The PDK used here is ASAP7 with modified .lib files: the timing, capacitance and power values were changed, while the .lef, .gds and wire RC files are unchanged. All results below are for the modified .lib, and differ from what the original PDK gives.

File: src/rtl/program_loader.sv
// Loads a program byte-by-byte from the UART receiver into instruction memory, holding the core in reset meanwhile.
// Optional feature macro: PROGRAM_CHECKSUM_EN (a trailing XOR checksum byte is verified after the HALT word).
module program_loader #(
  parameter int              LEN                = 32,
  parameter int              LEN_DATA           = 8,
  parameter int              CANT_INSTRUCCIONES = 64,
  parameter int              NB_ADDR            = $clog2(CANT_INSTRUCCIONES),
  parameter logic [LEN-1:0]  HALT_WORD          = 32'hFFFFFFFF,
  parameter int              TIMEOUT_CYCLES     = 1000000
) (
  input  logic                clk,
  input  logic                reset,
  input  logic                start,
  input  logic                rx_done,
  input  logic [LEN_DATA-1:0] uart_data_in,
  output logic                mem_wr_en,
  output logic [NB_ADDR-1:0]  mem_addr,
  output logic [LEN-1:0]      mem_wr_data,
  output logic                hold_mips,
  output logic                busy,
  output logic                done,
  output logic                error,
  output logic [NB_ADDR:0]    word_count
);

  localparam int BYTES = LEN / LEN_DATA;
  localparam int IDX_W = $clog2(BYTES) + 1;
  localparam int TIM_W = $clog2(TIMEOUT_CYCLES) + 1;
  localparam int WC_W  = NB_ADDR + 1;

  typedef enum logic [2:0] {
    S_IDLE,
    S_WAIT_BYTE,
    S_WRITE,
`ifdef PROGRAM_CHECKSUM_EN
    S_CHECK,
`endif
    S_DONE,
    S_ERROR
  } state_t;

  state_t              state_q, state_d;
  logic [NB_ADDR-1:0]  addr_q, addr_d;
  logic [IDX_W-1:0]    byte_idx_q, byte_idx_d;
  logic [TIM_W-1:0]    timer_q, timer_d;
  logic [LEN-1:0]      shift_q, shift_d;
  logic [WC_W-1:0]     word_count_q, word_count_d;
  logic                mem_wr_en_q, mem_wr_en_d;
  logic [NB_ADDR-1:0]  mem_addr_q, mem_addr_d;
  logic [LEN-1:0]      mem_wr_data_q, mem_wr_data_d;
  logic                busy_q, busy_d;
  logic                hold_q, hold_d;
  logic                done_q, done_d;
  logic                error_q, error_d;
`ifdef PROGRAM_CHECKSUM_EN
  logic [LEN_DATA-1:0] xor_q, xor_d;
`endif

  always_comb begin
    state_d       = state_q;
    addr_d        = addr_q;
    byte_idx_d    = byte_idx_q;
    timer_d       = timer_q;
    shift_d       = shift_q;
    word_count_d  = word_count_q;
    mem_wr_en_d   = 1'b0;
    mem_addr_d    = mem_addr_q;
    mem_wr_data_d = mem_wr_data_q;
`ifdef PROGRAM_CHECKSUM_EN
    xor_d         = xor_q;
`endif
    case (state_q)
      S_WAIT_BYTE: begin
        if (rx_done) begin
          shift_d = {shift_q[LEN-LEN_DATA-1:0], uart_data_in};
          timer_d = '0;
`ifdef PROGRAM_CHECKSUM_EN
          xor_d   = xor_q ^ uart_data_in;
`endif
          if (byte_idx_q == IDX_W'(BYTES - 1)) begin
            // Word complete: present the write on the registered port during WRITE.
            state_d       = S_WRITE;
            byte_idx_d    = '0;
            mem_wr_en_d   = 1'b1;
            mem_addr_d    = addr_q;
            mem_wr_data_d = shift_d;
          end else begin
            byte_idx_d = byte_idx_q + IDX_W'(1);
          end
        end else if (timer_q == TIM_W'(TIMEOUT_CYCLES - 1)) begin
          state_d = S_ERROR;
        end else begin
          timer_d = timer_q + TIM_W'(1);
        end
      end
      S_WRITE: begin
        addr_d       = addr_q + NB_ADDR'(1);
        word_count_d = word_count_q + WC_W'(1);
        timer_d      = '0;
        byte_idx_d   = '0;
        if (shift_q == HALT_WORD) begin
`ifdef PROGRAM_CHECKSUM_EN
          state_d = S_CHECK;
`else
          state_d = S_DONE;
`endif
        end else if (addr_q == NB_ADDR'(CANT_INSTRUCCIONES - 1)) begin
          state_d = S_ERROR;
        end else begin
          state_d = S_WAIT_BYTE;
        end
      end
`ifdef PROGRAM_CHECKSUM_EN
      S_CHECK: begin
        if (rx_done) begin
          state_d = (uart_data_in == xor_q) ? S_DONE : S_ERROR;
        end else if (timer_q == TIM_W'(TIMEOUT_CYCLES - 1)) begin
          state_d = S_ERROR;
        end else begin
          timer_d = timer_q + TIM_W'(1);
        end
      end
`endif
      default: begin
        // IDLE, DONE and ERROR all accept a new load request.
        if (start) begin
          state_d      = S_WAIT_BYTE;
          addr_d       = '0;
          byte_idx_d   = '0;
          word_count_d = '0;
          timer_d      = '0;
`ifdef PROGRAM_CHECKSUM_EN
          xor_d        = '0;
`endif
        end
      end
    endcase

    busy_d  = (state_d == S_WAIT_BYTE) || (state_d == S_WRITE)
`ifdef PROGRAM_CHECKSUM_EN
              || (state_d == S_CHECK)
`endif
              ;
    hold_d  = busy_d || (state_d == S_ERROR);
    done_d  = (state_d == S_DONE);
    error_d = (state_d == S_ERROR);
  end

  always_ff @(posedge clk or negedge reset) begin
    if (!reset) begin
      state_q       <= S_IDLE;
      addr_q        <= '0;
      byte_idx_q    <= '0;
      timer_q       <= '0;
      shift_q       <= '0;
      word_count_q  <= '0;
      mem_wr_en_q   <= 1'b0;
      mem_addr_q    <= '0;
      mem_wr_data_q <= '0;
      busy_q        <= 1'b0;
      hold_q        <= 1'b0;
      done_q        <= 1'b0;
      error_q       <= 1'b0;
`ifdef PROGRAM_CHECKSUM_EN
      xor_q         <= '0;
`endif
    end else begin
      state_q       <= state_d;
      addr_q        <= addr_d;
      byte_idx_q    <= byte_idx_d;
      timer_q       <= timer_d;
      shift_q       <= shift_d;
      word_count_q  <= word_count_d;
      mem_wr_en_q   <= mem_wr_en_d;
      mem_addr_q    <= mem_addr_d;
      mem_wr_data_q <= mem_wr_data_d;
      busy_q        <= busy_d;
      hold_q        <= hold_d;
      done_q        <= done_d;
      error_q       <= error_d;
`ifdef PROGRAM_CHECKSUM_EN
      xor_q         <= xor_d;
`endif
    end
  end

  assign mem_wr_en   = mem_wr_en_q;
  assign mem_addr    = mem_addr_q;
  assign mem_wr_data = mem_wr_data_q;
  assign hold_mips   = hold_q;
  assign busy        = busy_q;
  assign done        = done_q;
  assign error       = error_q;
  assign word_count  = word_count_q;

endmodule

File: config.mk
export PLATFORM = asap7
export DESIGN_NAME = program_loader
export DESIGN_NICKNAME = d
export VERILOG_FILES = /design/src/rtl/program_loader.sv
export SDC_FILE = /design/constraint.sdc
export NUM_CORES = 1
export LEC_CHECK = 0
export BC_NLDM_LIB_FILES = /design/modified/asap7sc7p5t_AO_RVT_FF_nldm_211120.lib /design/modified/asap7sc7p5t_INVBUF_RVT_FF_nldm_220122.lib /design/modified/asap7sc7p5t_OA_RVT_FF_nldm_211120.lib /design/modified/asap7sc7p5t_SIMPLE_RVT_FF_nldm_211120.lib /design/modified/asap7sc7p5t_SEQ_RVT_FF_nldm_220123.lib
export BUFFER_PORTS_ARGS = -buffer_cell BUFx2_ASAP7_75t_R
export CAP_MARGIN = 15
export CORE_AREA = 1 1 15.4 15.6
export CORNER = BC
export DETAILED_ROUTE_END_ITERATION = 10
export DIE_AREA = 0 0 16.4 16.6
export PLACE_DENSITY = 0.58
export SETUP_SLACK_MARGIN = 15.0
export SLEW_MARGIN = 25
export SYNTH_ARGS = -nofsm -noshare
export SYNTH_HDL_FRONTEND = slang
export SYNTH_SLANG_ARGS = --single-unit
File: constraint.sdc
# times in ps, capacitances in fF
create_clock -name clk -period 385 [get_ports clk]
set_clock_uncertainty 15 [all_clocks]
set_input_delay 38.5 -clock clk [delete_from_list [all_inputs] [get_ports clk]]
set_output_delay 38.5 -clock clk [all_outputs]
set_load 3 [all_outputs]
File: asap7_excerpts/config.mk
# From asap7/config.mk (excerpt)
# A value set with ?= is a default, which the design's own settings replace.
export DONT_USE_CELLS          = *x1p*_ASAP7* *xp*_ASAP7*
export DONT_USE_CELLS          += SDF* ICG*
export IO_PLACER_H             ?= M4
export IO_PLACER_V             ?= M5
export MIN_ROUTING_LAYER       ?= M2
export MIN_CLK_ROUTING_LAYER   ?= M4
export MAX_ROUTING_LAYER       ?= M7
File: asap7_excerpts/tech.lef
# From asap7/lef/asap7_tech_1x_201209.lef (excerpt)
LAYER M1
  TYPE ROUTING ;
  DIRECTION VERTICAL ;
  PITCH 0.036 ;
  WIDTH 0.018 ;
END M1
LAYER M2
  TYPE ROUTING ;
  DIRECTION HORIZONTAL ;
  WIDTH 0.018 ;
  PITCH 0.045 0.036 ;
END M2
LAYER M3
  TYPE ROUTING ;
  DIRECTION VERTICAL ;
  PITCH 0.036 ;
  WIDTH 0.018 ;
END M3
LAYER M4
  TYPE ROUTING ;
  DIRECTION HORIZONTAL ;
  PITCH 0.048 ;
  WIDTH 0.024 ;
END M4
LAYER M5
  TYPE ROUTING ;
  DIRECTION VERTICAL ;
  PITCH 0.048 ;
  WIDTH 0.024 ;
END M5
LAYER M6
  TYPE ROUTING ;
  DIRECTION HORIZONTAL ;
  PITCH 0.064 ;
  WIDTH 0.032 ;
END M6
LAYER M7
  TYPE ROUTING ;
  DIRECTION VERTICAL ;
  PITCH 0.064 ;
  WIDTH 0.032 ;
  TYPE ROUTING ;
  DIRECTION VERTICAL ;
END M7
# From asap7/lef/asap7sc7p5t_28_R_1x_220121a.lef (excerpt)
SITE asap7sc7p5t
  CLASS CORE ;
  SIZE 0.054 BY 0.270 ;
END asap7sc7p5t
File: asap7_excerpts/setRC.tcl
# From asap7/setRC.tcl (excerpt)
# kohm/um and fF/um, for estimates until the routed wires are extracted.
set_layer_rc -layer M2 -resistance 4.62311E-02 -capacitance 1.84542E-01
set_layer_rc -layer M3 -resistance 3.63251E-02 -capacitance 1.53955E-01
set_layer_rc -layer M4 -resistance 2.03083E-02 -capacitance 1.89434E-01
set_layer_rc -layer M5 -resistance 1.93005E-02 -capacitance 1.71593E-01
set_layer_rc -layer M6 -resistance 1.18619E-02 -capacitance 1.76146E-01
set_layer_rc -layer M7 -resistance 1.25311E-02 -capacitance 1.47030E-01
set_wire_rc -signal -resistance 3.23151E-02 -capacitance 1.73323E-01
set_wire_rc -clock -resistance 5.13971E-02 -capacitance 1.44549E-01
File: asap7_excerpts/modified/cells.lib
/* Modified .lib (not the original ASAP7 values) */
/* An excerpt, not the whole library; the values are the modified ones that the flow read. Cells:
   for some kinds of gate, the type with the most instances after synthesis of the first run. Some
   cells of the worst setup path after layout of the first run are included. Delay tables are given
   for some arcs of that path, cut to the rows and columns near its slews and loads. Where several
   tables fit an arc's edges, the slowest sets its delay; tables that set no delay on this path are
   left out. The other tables are samples, cut to their first index points. Units and nominal
   conditions, the same in each file, are given once. Other cells, attributes and tables are
   omitted. */
/* /design/modified/asap7sc7p5t_AO_RVT_FF_nldm_211120.lib (modified) */
library (asap7sc7p5t_AO_RVT_FF_nldm_211120) {
  delay_model : table_lookup;
  capacitive_load_unit (1,ff);
  leakage_power_unit : "1pW";
  time_unit : "1ps";
  voltage_unit : "1V";
  nom_voltage : 0.77;
  lu_table_template (delay_template_7x7_x1) {
    variable_1 : input_net_transition;
    variable_2 : total_output_net_capacitance;
  }
  cell (AO21x1_ASAP7_75t_R) {
    area : 0.08748;
    leakage_power () {
      value : 53.3098;
    }
    pin (Y) {
      direction : output;
      function : "(A1 * A2) + (B)";
      timing () {
        related_pin : "A1";
        timing_sense : positive_unate;
        timing_type : combinational;
        cell_rise (delay_template_7x7_x1) {
          index_1 ("5, 10");
          index_2 ("0.72, 1.44, 2.88");
          values ( \
            "8.24469, 9.76565, 12.4899", \
            "8.83174, 10.3552, 13.0759" \
          );
        }
      }
    }
    pin (A1) {
      direction : input;
      capacitance : 0.446406;
    }
    pin (A2) {
      direction : input;
      capacitance : 0.456605;
    }
    pin (B) {
      direction : input;
      capacitance : 0.456813;
    }
  }
}
/* /design/modified/asap7sc7p5t_INVBUF_RVT_FF_nldm_220122.lib (modified) */
library (asap7sc7p5t_INVBUF_RVT_FF_nldm_211120) {
  lu_table_template (delay_template_7x7_x1) {
    variable_1 : input_net_transition;
    variable_2 : total_output_net_capacitance;
  }
  cell (BUFx2_ASAP7_75t_R) {
    area : 0.0729;
    leakage_power () {
      value : 88.7182;
    }
    pin (Y) {
      direction : output;
      function : "A";
    }
    pin (A) {
      direction : input;
      capacitance : 0.4097;
    }
  }
  cell (BUFx6f_ASAP7_75t_R) {
    area : 0.1458;
    pin (Y) {
      direction : output;
      function : "A";
      timing () {
        related_pin : "A";
        timing_sense : positive_unate;
        timing_type : combinational;
        cell_fall (delay_template_7x7_x1) {
          index_1 ("40, 80, 160");
          index_2 ("11.52, 23.04");
          values ( \
            "22.3749, 26.7344", \
            "28.1453, 32.6573", \
            "36.1754, 40.8789" \
          );
        }
      }
    }
    pin (A) {
      direction : input;
      capacitance : 0.946544;
    }
  }
  cell (INVx1_ASAP7_75t_R) {
    area : 0.04374;
    leakage_power () {
      value : 20.222;
    }
    pin (Y) {
      direction : output;
      function : "!A";
      timing () {
        related_pin : "A";
        timing_sense : negative_unate;
        timing_type : combinational;
        cell_fall (delay_template_7x7_x1) {
          index_1 ("20, 40");
          index_2 ("23.04, 46.08");
          values ( \
            "43.9458, 82.211", \
            "48.5797, 86.7787" \
          );
        }
      }
    }
    pin (A) {
      direction : input;
      capacitance : 0.478601;
    }
  }
}
/* /design/modified/asap7sc7p5t_OA_RVT_FF_nldm_211120.lib (modified) */
library (asap7sc7p5t_OA_RVT_FF_nldm_211120) {
  lu_table_template (delay_template_7x7_x1) {
    variable_1 : input_net_transition;
    variable_2 : total_output_net_capacitance;
  }
  power_lut_template (power_template_7x7_x1) {
    variable_1 : input_transition_time;
    variable_2 : total_output_net_capacitance;
  }
  cell (OA21x2_ASAP7_75t_R) {
    area : 0.10206;
    leakage_power () {
      value : 98.2662;
    }
    pin (Y) {
      direction : output;
      function : "(A1 * B) + (A2 * B)";
      timing () {
        related_pin : "B";
        timing_sense : positive_unate;
        timing_type : combinational;
        when : "(A1 * !A2)";
        cell_rise (delay_template_7x7_x1) {
          index_1 ("10, 20, 40");
          index_2 ("1.44, 2.88, 5.76");
          values ( \
            "19.3667, 22.2474, 27.1957", \
            "21.3927, 24.2693, 29.2216", \
            "24.5357, 27.4874, 32.5134" \
          );
        }
      }
      internal_power () {
        related_pin : "B";
        when : "(!A1 * A2)";
        rise_power (power_template_7x7_x1) {
          index_1 ("5, 10, 20");
          index_2 ("1.44, 2.88");
          values ( \
            "0.278586, 0.291478", \
            "0.271016, 0.283053", \
            "0.264914, 0.273527" \
          );
        }
      }
    }
    pin (A1) {
      direction : input;
      capacitance : 0.463768;
    }
    pin (A2) {
      direction : input;
      capacitance : 0.486368;
    }
    pin (B) {
      direction : input;
      capacitance : 0.477241;
    }
  }
}
/* /design/modified/asap7sc7p5t_SIMPLE_RVT_FF_nldm_211120.lib (modified) */
library (asap7sc7p5t_SIMPLE_RVT_FF_nldm_250407) {
  lu_table_template (delay_template_7x7) {
    variable_1 : input_net_transition;
    variable_2 : total_output_net_capacitance;
  }
  power_lut_template (power_template_7x7) {
    variable_1 : input_transition_time;
    variable_2 : total_output_net_capacitance;
  }
  cell (AND3x1_ASAP7_75t_R) {
    area : 0.08748;
    cell_leakage_power : 52.8755;
    leakage_power () {
      value : 52.8755;
    }
    pin (Y) {
      direction : output;
      function : "(A * B * C)";
      timing () {
        related_pin : "C";
        timing_sense : positive_unate;
        timing_type : combinational;
        cell_fall (delay_template_7x7) {
          index_1 ("10, 20, 40");
          index_2 ("5.76, 11.52");
          values ( \
            "22.5709, 34.4665", \
            "25.1867, 37.0904", \
            "28.9566, 40.8862" \
          );
        }
      }
      internal_power () {
        related_pin : "C";
        rise_power (power_template_7x7) {
          index_1 ("5, 10, 20");
          index_2 ("0.72, 1.44, 2.88");
          values ( \
            "0.387474, 0.397996, 0.410694", \
            "0.376048, 0.386457, 0.399195", \
            "0.365448, 0.372257, 0.383604" \
          );
        }
      }
    }
    pin (A) {
      direction : input;
      capacitance : 0.640256;
    }
    pin (B) {
      direction : input;
      capacitance : 0.600198;
    }
    pin (C) {
      direction : input;
      capacitance : 0.632509;
    }
  }
  cell (NAND2x1_ASAP7_75t_R) {
    area : 0.08748;
    cell_leakage_power : 89.818;
    leakage_power () {
      value : 89.818;
    }
    pin (Y) {
      direction : output;
      function : "(!A) + (!B)";
      timing () {
        related_pin : "B";
        timing_sense : negative_unate;
        timing_type : combinational;
        cell_rise (delay_template_7x7) {
          index_1 ("20, 40");
          index_2 ("0.72, 1.44, 2.88, 5.76");
          values ( \
            "9.2425, 11.8128, 15.8836, 23.0169", \
            "12.2633, 15.6308, 20.975, 29.3356" \
          );
        }
      }
    }
    pin (A) {
      direction : input;
      capacitance : 0.895553;
    }
    pin (B) {
      direction : input;
      capacitance : 0.896856;
    }
  }
  cell (NOR2x1_ASAP7_75t_R) {
    area : 0.08748;
    cell_leakage_power : 49.5427;
    leakage_power () {
      value : 49.5427;
    }
    pin (Y) {
      direction : output;
      function : "(!A * !B)";
      timing () {
        related_pin : "B";
        timing_sense : negative_unate;
        timing_type : combinational;
        cell_fall (delay_template_7x7) {
          index_1 ("40, 80, 160");
          index_2 ("1.44, 2.88, 5.76");
          values ( \
            "10.0167, 13.8051, 19.7023", \
            "12.8622, 17.8424, 25.6552", \
            "16.6628, 23.1696, 33.4166" \
          );
        }
      }
    }
    pin (A) {
      direction : input;
      capacitance : 0.980496;
    }
    pin (B) {
      direction : input;
      capacitance : 0.993771;
    }
  }
  cell (OR4x1_ASAP7_75t_R) {
    area : 0.10206;
    cell_leakage_power : 49.8518;
    leakage_power () {
      value : 49.8518;
    }
    pin (Y) {
      direction : output;
      function : "(A) + (B) + (C) + (D)";
      timing () {
        related_pin : "A";
        timing_sense : positive_unate;
        timing_type : combinational;
        cell_rise (delay_template_7x7) {
          index_1 ("5, 10, 20");
          index_2 ("0.72, 1.44, 2.88");
          values ( \
            "6.84699, 8.26071, 10.912", \
            "7.8253, 9.24072, 11.8998", \
            "9.17388, 10.6175, 13.2992" \
          );
        }
      }
    }
    pin (A) {
      direction : input;
      capacitance : 0.617514;
    }
    pin (B) {
      direction : input;
      capacitance : 0.576826;
    }
    pin (C) {
      direction : input;
      capacitance : 0.575594;
    }
    pin (D) {
      direction : input;
      capacitance : 0.592616;
    }
  }
  cell (TIEHIx1_ASAP7_75t_R) {
    area : 0.04374;
    cell_leakage_power : 1.06376;
    leakage_power () {
      value : 1.06376;
    }
    pin (H) {
      direction : output;
      function : "1";
    }
  }
  cell (XNOR2x2_ASAP7_75t_R) {
    area : 0.16038;
    cell_leakage_power : 129.667;
    leakage_power () {
      value : 129.667;
    }
    pin (Y) {
      direction : output;
      function : "(A * B) + (!A * !B)";
      timing () {
        related_pin : "A";
        timing_sense : non_unate;
        timing_type : combinational;
        cell_rise (delay_template_7x7) {
          index_1 ("5, 10");
          index_2 ("1.44, 2.88");
          values ( \
            "20.3206, 22.5426", \
            "21.4529, 23.6802" \
          );
        }
      }
    }
    pin (A) {
      direction : input;
      capacitance : 1.02813;
    }
    pin (B) {
      direction : input;
      capacitance : 0.963623;
    }
  }
}
/* /design/modified/asap7sc7p5t_SEQ_RVT_FF_nldm_220123.lib (modified) */
library (asap7sc7p5t_SEQ_RVT_FF_nldm_220123) {
  lu_table_template (delay_template_7x7) {
    variable_1 : input_net_transition;
    variable_2 : total_output_net_capacitance;
  }
  power_lut_template (passive_power_template_7x1) {
    variable_1 : input_transition_time;
  }
  cell (DFFASRHQNx1_ASAP7_75t_R) {
    area : 0.37908;
    leakage_power () {
      value : 200.205;
    }
    pin (QN) {
      direction : output;
      function : "IQN";
      timing () {
        related_pin : "CLK";
        timing_sense : non_unate;
        timing_type : rising_edge;
        cell_rise (delay_template_7x7) {
          index_1 ("5, 10, 20");
          index_2 ("2.88, 5.76");
          values ( \
            "51.862, 62.7014", \
            "53.5734, 64.4105", \
            "56.606, 67.4465" \
          );
        }
      }
    }
    pin (CLK) {
      direction : input;
      capacitance : 0.39749;
      internal_power () {
        when : "(!D * !RESETN * !SETN * !QN)";
        rise_power (passive_power_template_7x1) {
          index_1 ("5, 10");
          values ( \
            "0.4683, 0.461524" \
          );
        }
      }
    }
    pin (D) {
      direction : input;
      capacitance : 0.492509;
    }
    pin (RESETN) {
      direction : input;
      capacitance : 0.634298;
    }
    pin (SETN) {
      direction : input;
      capacitance : 0.919923;
    }
    ff (IQN,IQNN) {
      clear : "!SETN";
      clocked_on : "CLK";
      next_state : "!D";
      preset : "!RESETN";
    }
  }
}
Results with the modified .lib:
# [Cells and area after synthesis of the first run, for the excerpt's cell types]
[synth_cells_by_type] cell_type="DFFASRHQNx1" n=115 total_area_um2=43.594
[synth_cells_by_type] cell_type="INVx1" n=73 total_area_um2=3.193
[synth_cells_by_type] cell_type="AND3x1" n=45 total_area_um2=3.937
[synth_cells_by_type] cell_type="OA21x2" n=43 total_area_um2=4.389
[synth_cells_by_type] cell_type="AO21x1" n=37 total_area_um2=3.237
[synth_cells_by_type] cell_type="NAND2x1" n=36 total_area_um2=3.149
[synth_cells_by_type] cell_type="BUFx2" n=36 total_area_um2=2.624
[synth_cells_by_type] cell_type="NOR2x1" n=25 total_area_um2=2.187
[synth_cells_by_type] cell_type="OR4x1" n=21 total_area_um2=2.143
[synth_cells_by_type] cell_type="XNOR2x2" n=2 total_area_um2=0.321
[synth_cells_by_type] cell_type="BUFx6f" n=1 total_area_um2=0.146
[synth_cells_by_type] cell_type="TIEHIx1" n=1 total_area_um2=0.044
[synth_cells_by_type] cell_type="types not in the excerpt (20)" n=110 total_area_um2=12.816
[synth_cells_by_type] cell_type="all cells" n=545 total_area_um2=81.779

# [Slew, load and delay along the final worst setup path of the first run]
# Extracted parasitics: loads include the wires, and delays are computed at the effective capacitance, not at the whole load.
[layout_path_start] path_type="flip-flop to flip-flop" launch_clk_at_ps=46.0
[layout_arcs] cell_type="DFFASRHQNx1" arc="CLK -> QN" edges="rise -> rise" input_wire_delay_ps=0.0 input_transition_ps=7.8 output_load_fF=5.03 cell_delay_ps=60.6
[layout_arcs] cell_type="NOR2x1" arc="B -> Y" edges="rise -> fall" input_wire_delay_ps=0.4 input_transition_ps=46.2 output_load_fF=1.74 cell_delay_ps=11.2
[layout_arcs] cell_type="AND3x1" arc="C -> Y" edges="fall -> fall" input_wire_delay_ps=0.0 input_transition_ps=13.3 output_load_fF=7.81 cell_delay_ps=26.7
[layout_arcs] cell_type="NAND2x1" arc="B -> Y" edges="fall -> rise" input_wire_delay_ps=1.4 input_transition_ps=39.3 output_load_fF=5.00 cell_delay_ps=26.7
[layout_arcs] cell_type="INVx1" arc="A -> Y" edges="rise -> fall" input_wire_delay_ps=0.5 input_transition_ps=36.1 output_load_fF=23.52 cell_delay_ps=45.1
[layout_arcs] cell_type="BUFx6f" arc="A -> Y" edges="fall -> fall" input_wire_delay_ps=7.7 input_transition_ps=95.6 output_load_fF=15.64 cell_delay_ps=30.0
[layout_arcs] cell_type="NAND2x1" arc="B -> Y" edges="fall -> rise" input_wire_delay_ps=3.7 input_transition_ps=21.4 output_load_fF=0.70 cell_delay_ps=9.4
[layout_arcs] cell_type="OA21x2" arc="B -> Y" edges="rise -> rise" input_wire_delay_ps=0.1 input_transition_ps=15.5 output_load_fF=0.52 cell_delay_ps=18.6
[layout_path_end] arrival_ps=288.3 required_time_ps=399.8 path_slack_ps=111.5

Results with the modified .lib:
==> summary.md, run 1 <==
| Metric | Value |
|---|---|
| IO Port Bufs | `61` |
| First-pass GRT wire length | `2.55 mm` |
| DRC viols | `0` |
| Crit-path max FO | `29` |
| M4 Track Usage GR | `2.36%` |
| CTS root buffer | `BUFx4` |
| Initial DRC count | `157` |
| RSZ-0062 raised after global routing | `no` |
| Fmax | `3.66 GHz` |
| Finished Layout Cells | `850` |
| RePlAce Congestion | `0.548` |
| Synthesized area per cell | `0.150 um2` |
| Post-layout instance area | `98.5 um2` |
| Setup violations, final | `0` |
| Fraction of layout cells with a size suffix above 1 | `26.2%` |
| Main synth FF type | `DFFASRHQNx1` |
| Yosys warns | `1` |
| M3 usage | `14.5%` |
| Max H-tree Level | `4` |
| Worst path required time | `400 ps` |
| Worst slack, placed | `105 ps` |
| Critical path capture point type | `flop` |
| Final WL | `1.55 mm` |
| Min Tclk post-route | `273 ps` |
| FP Rows | `53` |
| Area grow syn2layout | `20.4%` |
| Slew HR | `45.6%` |
| Post-synthesis compound-gate area fraction | `19.1%` |
| CP Class | `reg -> reg` |
| GRT overflow | `0` |
| Die Ht | `16.6 um` |
| Adder-cell area share of the yosys netlist | `0%` |
| Slew Viols, Final | `0` |
| Worst Hold Class | `in -> async` |
| Post-CTS setup repair buffer count | `0` |
| Total Power | `2.33 mW` |
| Combinational family with the most area after synthesis | `simple AND/OR/NAND/NOR gates` |
| Vias in the first global route | `5390` |
| Post-detail-place hpwl | `1.06 mm` |
| XOR/XNOR Fraction of Synth Area | `0.392%` |
| Lkg Pwr | `41.4 nW` |
| Clock buffer depth | `2` |
| CTS sink cnt | `115` |
| Clk network pwr share | `21.3%` |
| Gr busiest metal | `M2` |
| M2 GRT Util | `16.0%` |
| Via density | `6.57` |
| Register area share after synthesis | `53.3%` |
| Setup ws final | `112 ps` |
| Switch share | `28.4%` |
| Die area | `272 um2` |
| Post-synthesis cell type count | `32` |
| Setup TNS | `0 ps` |
| Chip Width | `16.4 um` |
| Antenna violation net count after detailed routing | `0` |
| Max VDD drop | `4860 uV` |
| Layout Nets | `743` |
| Average routed wire per standard cell | `1.82 um` |
| Drt first pass iters | `3` |
| DR vias | `5582` |
| P per Cell Area | `23700 nW/um2` |
| Number of fillers in the final layout | `1077` |
| Ant diodes | `0` |
| Sequential fraction of design power | `43.4%` |
| Gr usage total | `7.19%` |
| Initial Utilization | `39.8%` |
| Max cap viols | `0` |
| Placed insts | `794` |
| CTS tree | `done` |
| Gate power share | `35.3%` |
| Asr flop ratio synth | `100%` |
| Failing checks | `negative hold slack` |
| CP startpoint kind | `flop` |
| I/O Pins | `62` |
| Final hold viol count | `2` |
| DP Area | `92.1 um2` |
| Outcome | `complete, but fails checks` |
| Core Box Area | `206 um2` |
| Worst skew pair latency | `47 ps` |
| Slew of the pin with the lowest slew margin | `174 ps` |
| CTS Buf Count | `17` |
| Tcrit/Tclk final | `71.0%` |
| Post_cts resized | `0` |
| Simple-Gate Fraction of Synth Area | `19.9%` |
| WP data arrival | `288 ps` |
| Internal | `1.67 mW` |
| Hold slack final | `-2.66 ps` |
| Clock transition at path regs | `8 ps` |
| Pin count of the biggest net entering global routing | `116` |
| Cells after Synth | `545` |
| Post-Syn Area | `81.8 um2` |
| Number of synthesized register bits | `115` |
| Hold_buf cts | `21` |
| Sw power | `0.661 mW` |
[power by group through the flow]
stage | Clock (mW) | Sequential, mW | Combinational (mW)
6_report | 0.497 | 1.01 | 0.823
5_1_grt | 0.518 | 1.02 | 0.863
4_1_cts | 0.502 | 1.01 | 0.827
3_5_place_dp | 0 | 1.02 | 0.821
3_3_place_gp | 0 | 1.02 | 0.815
2_1_floorplan | 0 | 0.985 | 0.703
[critical path, cell delays in order, from the launching register on]
cell and delay [ps]:
DFFASRHQNx1 61, NOR2x1 11, AND3x1 27, NAND2x1 27, INVx1 45, BUFx6f 30
NAND2x1 9, OA21x2 19
[path summary, 6_finish.rpt]
| path | to | from | slack, ps | cells past startpoint |
|---|---|---|---|---|
| hold reg to reg | shift_q[29] | shift_q[29] | 23 | 1 |
| setup reg to reg | mem_addr[2] | byte_idx_q[0] | 112 | 7 |
| hold / removal | mem_wr_data[26] | reset | -3 | 3 |
| max in group asynchronous | timer_q[6] | reset | 309 | 3 |
| setup / recovery | mem_addr[2] | byte_idx_q[0] | 112 | 7 |
| min in group clk | state_q[1] | start | 3 | 5 |
[per-layer routing]
layer	part of all wire (%)	wire (um)
M2	37	580
M3	52	810
M4	6.6	102
M5	3.7	57
M6	0	0
M7	0	0
[Yosys cell counts, types with 12 or more instances]
cell           n  share of area, %
AND3x1        45               4.8
INVx1         73               3.9
OR3x1         21               2.2
DFFASRHQNx1  115                53
AO21x1        37               4.0
AOI21x1       31               4.4
OA21x2        43               5.4
NAND2x1       36               3.9
OAI21x1       12               1.7
NOR2x1        25               2.7
BUFx2         36               3.2
OR4x1         21               2.6
[final cells by class]
cell class                 count  area (um2)  share of cell area (%)
clock inverter                 8       0.612                   0.622
timing repair buffer          90        6.75                    6.85
inverter                      73        3.19                    3.24
tap                          106        3.09                    3.14
tie                          115        5.03                    5.11
clock buffer                  24        4.05                    4.11
sequential                   115        43.6                    44.3
multi-input combinational    319        32.2                    32.7
[placed cells by master (no fill, tap or decap), drive strengths merged, types with 7 or more instances in the layout]
cell       count
OA21          43
DFFASRHQN    115
OAI21         12
INV           81
OR4           22
OR2            7
AOI21         31
AO21          37
NOR2          25
AND3          45
BUF          114
TIEHI        115
OR3           22
OA211          7
NAND2         36
[state kept, by name, summed over array words and instances, names as in the netlist, 3 cells and up]
name         flops
mem_wr_data     32
shift_q         32
timer_q         21
word_count       7
addr_q           6
mem_addr         6
byte_idx_q       3
state_q          3
[stage by stage]
step | utilization (%) | hold slack (ps)
4_1_cts | 47.8 | 0.0944
6_report | 47.9 | -2.66
3_3_place_gp | 44.8 | 21.8
3_5_place_dp | 44.8 | 22.0
5_1_grt | 47.9 | 0.969
2_1_floorplan | - | 4.57
[kinds of logic (layout without fill, tap and decap cells)]
group                  Yosys count  count (layout)
AO/OA/AOI/OAI                  141             141
XOR/XNOR                         2               2
buffers and inverters          110             195
flip-flops                     115             115
other                            1             115
AND/OR/NAND/NOR                176             176
Note: power is estimated with default switching activity, not from simulation.
==> run 2, diff against run 1 <==
PLACE_DENSITY = 0.6   (was 0.58)
clock period = 240 ps   (was 385 ps; I/O delays follow)
Results with the modified .lib:
==> run 2 against run 1 <==
Net effect:
- the run still ends with negative hold slack unresolved
- die area unchanged
- critical path depth down 1
- cell count increased by 5.2%
- register-to-register slack worse by 90 ps
- sequential power up 54%
- worst hold slack better by 0.20 ps
- clock-buffer cell count decreased by 3
- clock power is 84% higher
- first-iteration DRC count is 10% lower
- sequential cell count stayed put
- via count is 3.3% higher
==> summary.md, run 2 (synthesis gave the netlist of run 1 again) <==
| Metric | Value |
|---|---|
| FP Rows | `53 (unchanged)` |
| Clk network pwr share | `22.8% (+1.5 points)` |
| Average routed wire per standard cell | `1.78 um (-2.7%)` |
| Ant diodes | `0 (unchanged)` |
| Gate power share | `38.3% (+3.0 points)` |
| Post-detail-place hpwl | `1.09 mm (+3.0%)` |
| Worst Hold Class | `in -> async` |
| Crit-path max FO | `6 (-79%)` |
| WP data arrival | `246 ps (-42 ps)` |
| DR vias | `5766 (+3.3%)` |
| Outcome | `complete, but fails checks` |
| Clock buffer depth | `2 (unchanged)` |
| CTS sink cnt | `115 (unchanged)` |
| Area grow syn2layout | `25.9%` |
| Worst skew pair latency | `49 ps (about the same)` |
| GRT overflow | `0 (unchanged)` |
| WL M2 | `582 um (+0.34%)` |
| CTS Buf Count | `17 (unchanged)` |
| Worst path required time | `267 ps (-132 ps)` |
| Placed insts | `822 (+3.5%)` |
| Max cap viols | `0 (unchanged)` |
| I/O Pins | `62 (unchanged)` |
| Initial DRC count | `141 (-10%)` |
| Final hold viol count | `1 (-1)` |
| M4 wire length | `130 um (+27%)` |
| CTS tree | `done` |
| DRC viols | `0 (unchanged)` |
| CP Class | `reg -> reg` |
| Max VDD drop | `9090 uV (+87%)` |
| Die area | `272 um2 (unchanged)` |
| P per Cell Area | `38900 nW/um2 (+65%)` |
| Switch share | `27.5% (-0.90 points)` |
| Fraction of layout cells with a size suffix above 1 | `30.5% (+4.2 points)` |
| Antenna violation net count after detailed routing | `0 (unchanged)` |
| Core Box Area | `206 um2 (unchanged)` |
| Clock transition at path regs | `9 ps (about the same)` |
| IO Port Bufs | `61 (unchanged)` |
| Slew Viols, Final | `0 (unchanged)` |
| Gr usage total | `7.38% (+0.19 points)` |
| CTS root buffer | `BUFx4` |
| Vias in the first global route | `5457 (+1.2%)` |
| Final WL | `1.59 mm (+2.4%)` |
| Drt first pass iters | `3 (unchanged)` |
| First-pass GRT wire length | `2.63 mm (+3.1%)` |
| Lkg Pwr | `45.8 nW (+11%)` |
| M3 wire length | `827 um (+2.1%)` |
| Sw power | `1.10 mW (+67%)` |
| Sequential fraction of design power | `38.9% (-4.5 points)` |
| Via density | `6.45 (-1.8%)` |
| RePlAce Congestion | `0.552 (+0.58%)` |
| Finished Layout Cells | `894 (+5.2%)` |
| Leading cell types in the layout, fill and taps excluded | `DFFASRHQNx1, TIEHIx1, BUFx2` |
| Critical path capture point type | `flop` |
| CP startpoint kind | `flop` |
| Slew of the pin with the lowest slew margin | `206 ps (+32.4 ps)` |
| Initial Utilization | `39.8% (unchanged)` |
| Slew HR | `35.5% (-10 points)` |
| Setup TNS | `0 ps (unchanged)` |
| Setup violations, final | `0 (unchanged)` |
| Chip Width | `16.4 um (unchanged)` |
| Fmax | `4.57 GHz (+25%)` |
| Pin count of the biggest net entering global routing | `99 (-15%)` |
| Min Tclk post-route | `219 ps (-54.6 ps)` |
| Layout Nets | `787 (+5.9%)` |
| Tcrit/Tclk final | `91.2% (+20 points)` |
| Final Util | `50.1% (+2.2 points)` |
| Die Ht | `16.6 um (unchanged)` |
| RSZ-0062 raised after global routing | `no` |
| Failing checks | `negative hold slack` |
| Max H-tree Level | `4 (unchanged)` |
| Internal | `2.91 mW (+74%)` |
| Hold slack final | `-2.45 ps (+0.202 ps)` |
[run 2: changes by cell type in the layout (fill, tap and decap cells not counted), sizes merged]
cell and change:
BUF +41, INV +3
[run 2: final timing paths]
path	start	to	slack, ps	cells past startpoint
worst max-delay path	timer_q[2]	hold_mips	21	6
worst min-delay path	reset	mem_wr_data[31]	-2	5
worst max register to register	timer_q[2]	hold_mips	21	6
worst min register to register	shift_q[25]	shift_q[25]	23	1
max in group asynchronous	reset	state_q[1]	149	5
min in group clk	rx_done	timer_q[17]	0.3	4
[run 2: final cells by class]
cell class	count	area, um2
clock buffers	21	4.48
clock inverters	11	0.919
repair buffers	134	10.5
inverters	73	3.19
fillers	1046	103
flip-flops and latches	115	43.6
well taps	106	3.09
tie cells	115	5.03
multi-input cells	319	32.2
[run 2: metrics by stage]
| step | power, mW | setup slack [ps] | cell area, um2 |
|---|---|---|---|
| floorplan | 2.71 | 23.0 | 86.8 |
| global route | 4.13 | 17.3 | 103 |
| detailed placement | 3.07 | 22.0 | 94.6 |
| global placement | 3.05 | 24.5 | 94.6 |
| finish | 4.01 | 21.1 | 103 |
| CTS | 4.02 | 16.4 | 103 |
[run 2: critical path: stages, from the launching register on]
cell and delay [ps]:
DFFASRHQNx1 48, OR4x2 28, OR4x1 23, OR4x1 17
OA211x2 36, OA211x2 33, AO211x2 11
[run 2: routing by layer]
layer	vias to the layer above	part of all wire [%]	global-route usage (%)
M7	-	0	0
M6	0	0	0
M5	0	3.0	2.23
M4	66	8.2	2.44
M3	308	52	15.2
M2	3208	37	16.2
M1	2184	-	-
[run 2: power groups by stage]
stage	clock (mW)	sequential, mW	combinational (mW)
after floorplan	0	1.58	1.13
after global placement	0	1.57	1.48
after detailed placement	0	1.58	1.49
after CTS	0.926	1.56	1.53
after global routing	0.950	1.57	1.61
final	0.916	1.56	1.54
[run 2: timing repair]
| item | CTS | global route |
|---|---|---|
| setup endpoints to repair | 0 | 5 |
| gates resized for setup | 0 | 1 |
| setup buffers | 0 | 2 |
| hold buffers | 38 | 0 |
| hold endpoints to repair | 141 | 0 |
==> run 3, diff against run 2 <==
CELL_PAD_IN_SITES_DETAIL_PLACEMENT = 0   (was unset)
CELL_PAD_IN_SITES_GLOBAL_PLACEMENT = 2   (was unset)
CORE_AREA = 1 1 16 16.2   (was 1 1 15.4 15.6)
DIE_AREA = 0 0 17 17.2   (was 0 0 16.4 16.6)
PLACE_DENSITY = 0.76   (was 0.6)
Results with the modified .lib:
==> run 3 against run 2 <==
Net effect:
- the run now ends clean
- core utilization fell by 3.9 points
- worst hold slack better by 6.3 ps
- register-to-register slack about the same
- power rose by 1.2%
- first-iteration DRC count fell by 16%
- highest routed layer unchanged
==> summary.md, run 3 (synthesis gave the netlist of run 1 again) <==
| Metric | Value |
|---|---|
| R2r endpoint | `hold_mips` |
| Core Box Area | `226 um2 (+10%)` |
| Setup TNS | `0 ps (unchanged)` |
| Pin count of the biggest net entering global routing | `58 (-41%)` |
| WP buf/inv | `0 (unchanged)` |
| Leading cell types in the layout, fill and taps excluded | `DFFASRHQNx1, TIEHIx1, BUFx2` |
| Clk network pwr share | `22.5% (-0.3 points)` |
| Sequential fraction of design power | `38.1% (-0.8 points)` |
| I/O Pins | `62 (unchanged)` |
| Max cap viols | `0 (unchanged)` |
| Max H-tree Level | `4 (unchanged)` |
| DR vias | `5772 (+0.10%)` |
| Vias in the first global route | `5445 (-0.22%)` |
| Hold path start | `rx_done` |
| Slew Viols, Final | `0 (unchanged)` |
| Gate power share | `39.4% (+1.1 points)` |
| Crit-path leading delay family | `compound AO/OA/AOI/OAI gates` |
| WP data arrival | `245 ps (-2 ps)` |
| Clock buffer depth | `2 (unchanged)` |
| Worst skew pair latency | `47 ps (about the same)` |
| Final Util | `46.2% (-3.9 points)` |
| Max VDD drop | `10100 uV (+11%)` |
| Initial Utilization | `36.2% (-3.6 points)` |
| Crit-path slowest cell | `DFFASRHQNx1` |
| CP Cell Sequence | `OR4x2, OR4x1, OR4x1, OA211x2, OA211x2, AO211x2` |
| Crit-path max FO | `6 (unchanged)` |
| Worst Reg2Reg Path Length in Cells | `6 (unchanged)` |
| Die Ht | `17.2 um (+3.6%)` |
| Fraction of layout cells with a size suffix above 1 | `31.6% (+1.2 points)` |
| Critical path capture point type | `flop` |
| CP Class | `reg -> reg` |
| Final WL | `1.60 mm (+1.1%)` |
| Chip Width | `17 um (+3.7%)` |
| Average routed wire per standard cell | `1.75 um (-1.2%)` |
| WL M2 | `634 um (+8.9%)` |
| Gr usage total | `6.88% (-0.50 points)` |
| Switch share | `26.8% (-0.65 points)` |
| CTS tree | `done` |
| IO Port Bufs | `61 (unchanged)` |
| Critical Path End | `hold_mips` |
| Slew HR | `70.8% (+35 points)` |
| First-pass GRT wire length | `2.60 mm (-0.91%)` |
| RSZ-0062 raised after global routing | `no` |
| FP Rows | `56 (+5.7%)` |
| Delay of the slowest critical-path stage | `48 ps (about the same)` |
| Post-detail-place hpwl | `1.14 mm (+4.4%)` |
| CP startpoint kind | `flop` |
| Min Tclk post-route | `218 ps (-0.920 ps)` |
| DRC viols | `0 (unchanged)` |
| Initial DRC count | `118 (-16%)` |
| R2R Setup Slk | `22 ps (about the same)` |
| Critical Path Start | `timer_q[2]` |
| Worst slack, placed | `21.6 ps (-0.420 ps)` |
| Setup violations, final | `0 (unchanged)` |
| Outcome | `finished, final reports clean` |
| CTS Buf Count | `17 (unchanged)` |
| M4 wire length | `91 um (-30%)` |
| Hold slack final | `3.80 ps (+6.26 ps)` |
| RePlAce Congestion | `0.565 (+2.4%)` |
| Lkg Pwr | `47.0 nW (+2.6%)` |
| Worst path required time | `267 ps (about the same)` |
| Layout Nets | `803 (+2.0%)` |
| P per Cell Area | `38800 nW/um2 (-0.26%)` |
| Slew of the pin with the lowest slew margin | `93.3 ps (-113 ps)` |
| Drt first pass iters | `4 (+1)` |
| M3 wire length | `836 um (+1.1%)` |
| Reg-to-Reg Start | `timer_q[2]` |
| Fmax | `4.59 GHz (+0.42%)` |
| Area grow syn2layout | `27.8%` |
| Clock transition at path regs | `8 ps (about the same)` |
| Via density | `6.31 (-2.2%)` |
| Ant diodes | `0 (unchanged)` |
| CTS sink cnt | `115 (unchanged)` |
| Tcrit/Tclk final | `90.8% (-0.38 points)` |
| Die area | `292 um2 (+7.4%)` |
| Worst Hold Class | `in -> reg` |
| Internal | `2.97 mW (+2.1%)` |
| CP Depth | `6 (unchanged)` |
| Antenna violation net count after detailed routing | `0 (unchanged)` |
| Sw power | `1.09 mW (-1.2%)` |
| Setup ws final | `22.0 ps (+0.921 ps)` |
| Final hold viol count | `0 (-1)` |
| CTS root buffer | `BUFx4` |
| GRT overflow | `0 (unchanged)` |
-- run 3: final cells by class --
class,count,area (um2)
clock buffers,24,4.78
clock inverters,7,0.510
fillers,1176,122
inverters,73,3.19
multi-input cells,319,32.2
flip-flops and latches,115,43.6
well taps,112,3.27
tie cells,115,5.03
repair buffers,150,11.9
-- run 3: repair_timing --
action,in CTS,in global routing
endpoints found under the setup margin,0,5
gates resized for setup,0,0
endpoints found under the hold margin,142,0
hold buffers,44,0
setup buffers,0,5
-- run 3: per-layer routing --
metal | global-route usage (%) | part of all wire (%) | vias to the layer above
M7 | 0 | 0 | -
M6 | 0 | 0 | 0
M5 | 1.94 | 2.6 | 0
M4 | 2.07 | 5.7 | 61
M3 | 14.1 | 52 | 217
M2 | 15.6 | 40 | 3279
M1 | - | - | 2215
-- run 3: worst min-delay path, stage by stage --
cell,delay (ps)
BUFx2,9
BUFx2,14
INVx1,5
AND3x1,13
AO21x1,10
-- run 3: power groups by stage --
stage	registers, mW	clock network [mW]	logic (mW)
after floorplan	1.58	0	1.13
after global placement	1.56	0	1.53
after detailed placement	1.56	0	1.53
after CTS	1.55	0.925	1.58
after global routing	1.56	0.947	1.67
final	1.55	0.913	1.60
-- run 3: worst min-delay path by stage --
| stage | to | cells past startpoint | slack, ps |
|---|---|---|---|
| after floorplan | addr_q[0] | 0 | -10 |
| after global placement | mem_wr_data[13] | 1 | 10 |
| after detailed placement | mem_wr_data[13] | 1 | 10 |
| after CTS | timer_q[0] | 5 | 2 |
| after global routing | timer_q[0] | 5 | 3 |
| final | timer_q[0] | 5 | 4 |
-- run 3: stage by stage --
stage	power [mW]	std cells	area, um2
2_1_floorplan	2.71	659	86.8
3_3_place_gp	3.09	835	95.5
3_5_place_dp	3.10	835	95.5
4_1_cts	4.05	910	104
5_1_grt	4.18	915	104
6_report	4.06	915	104
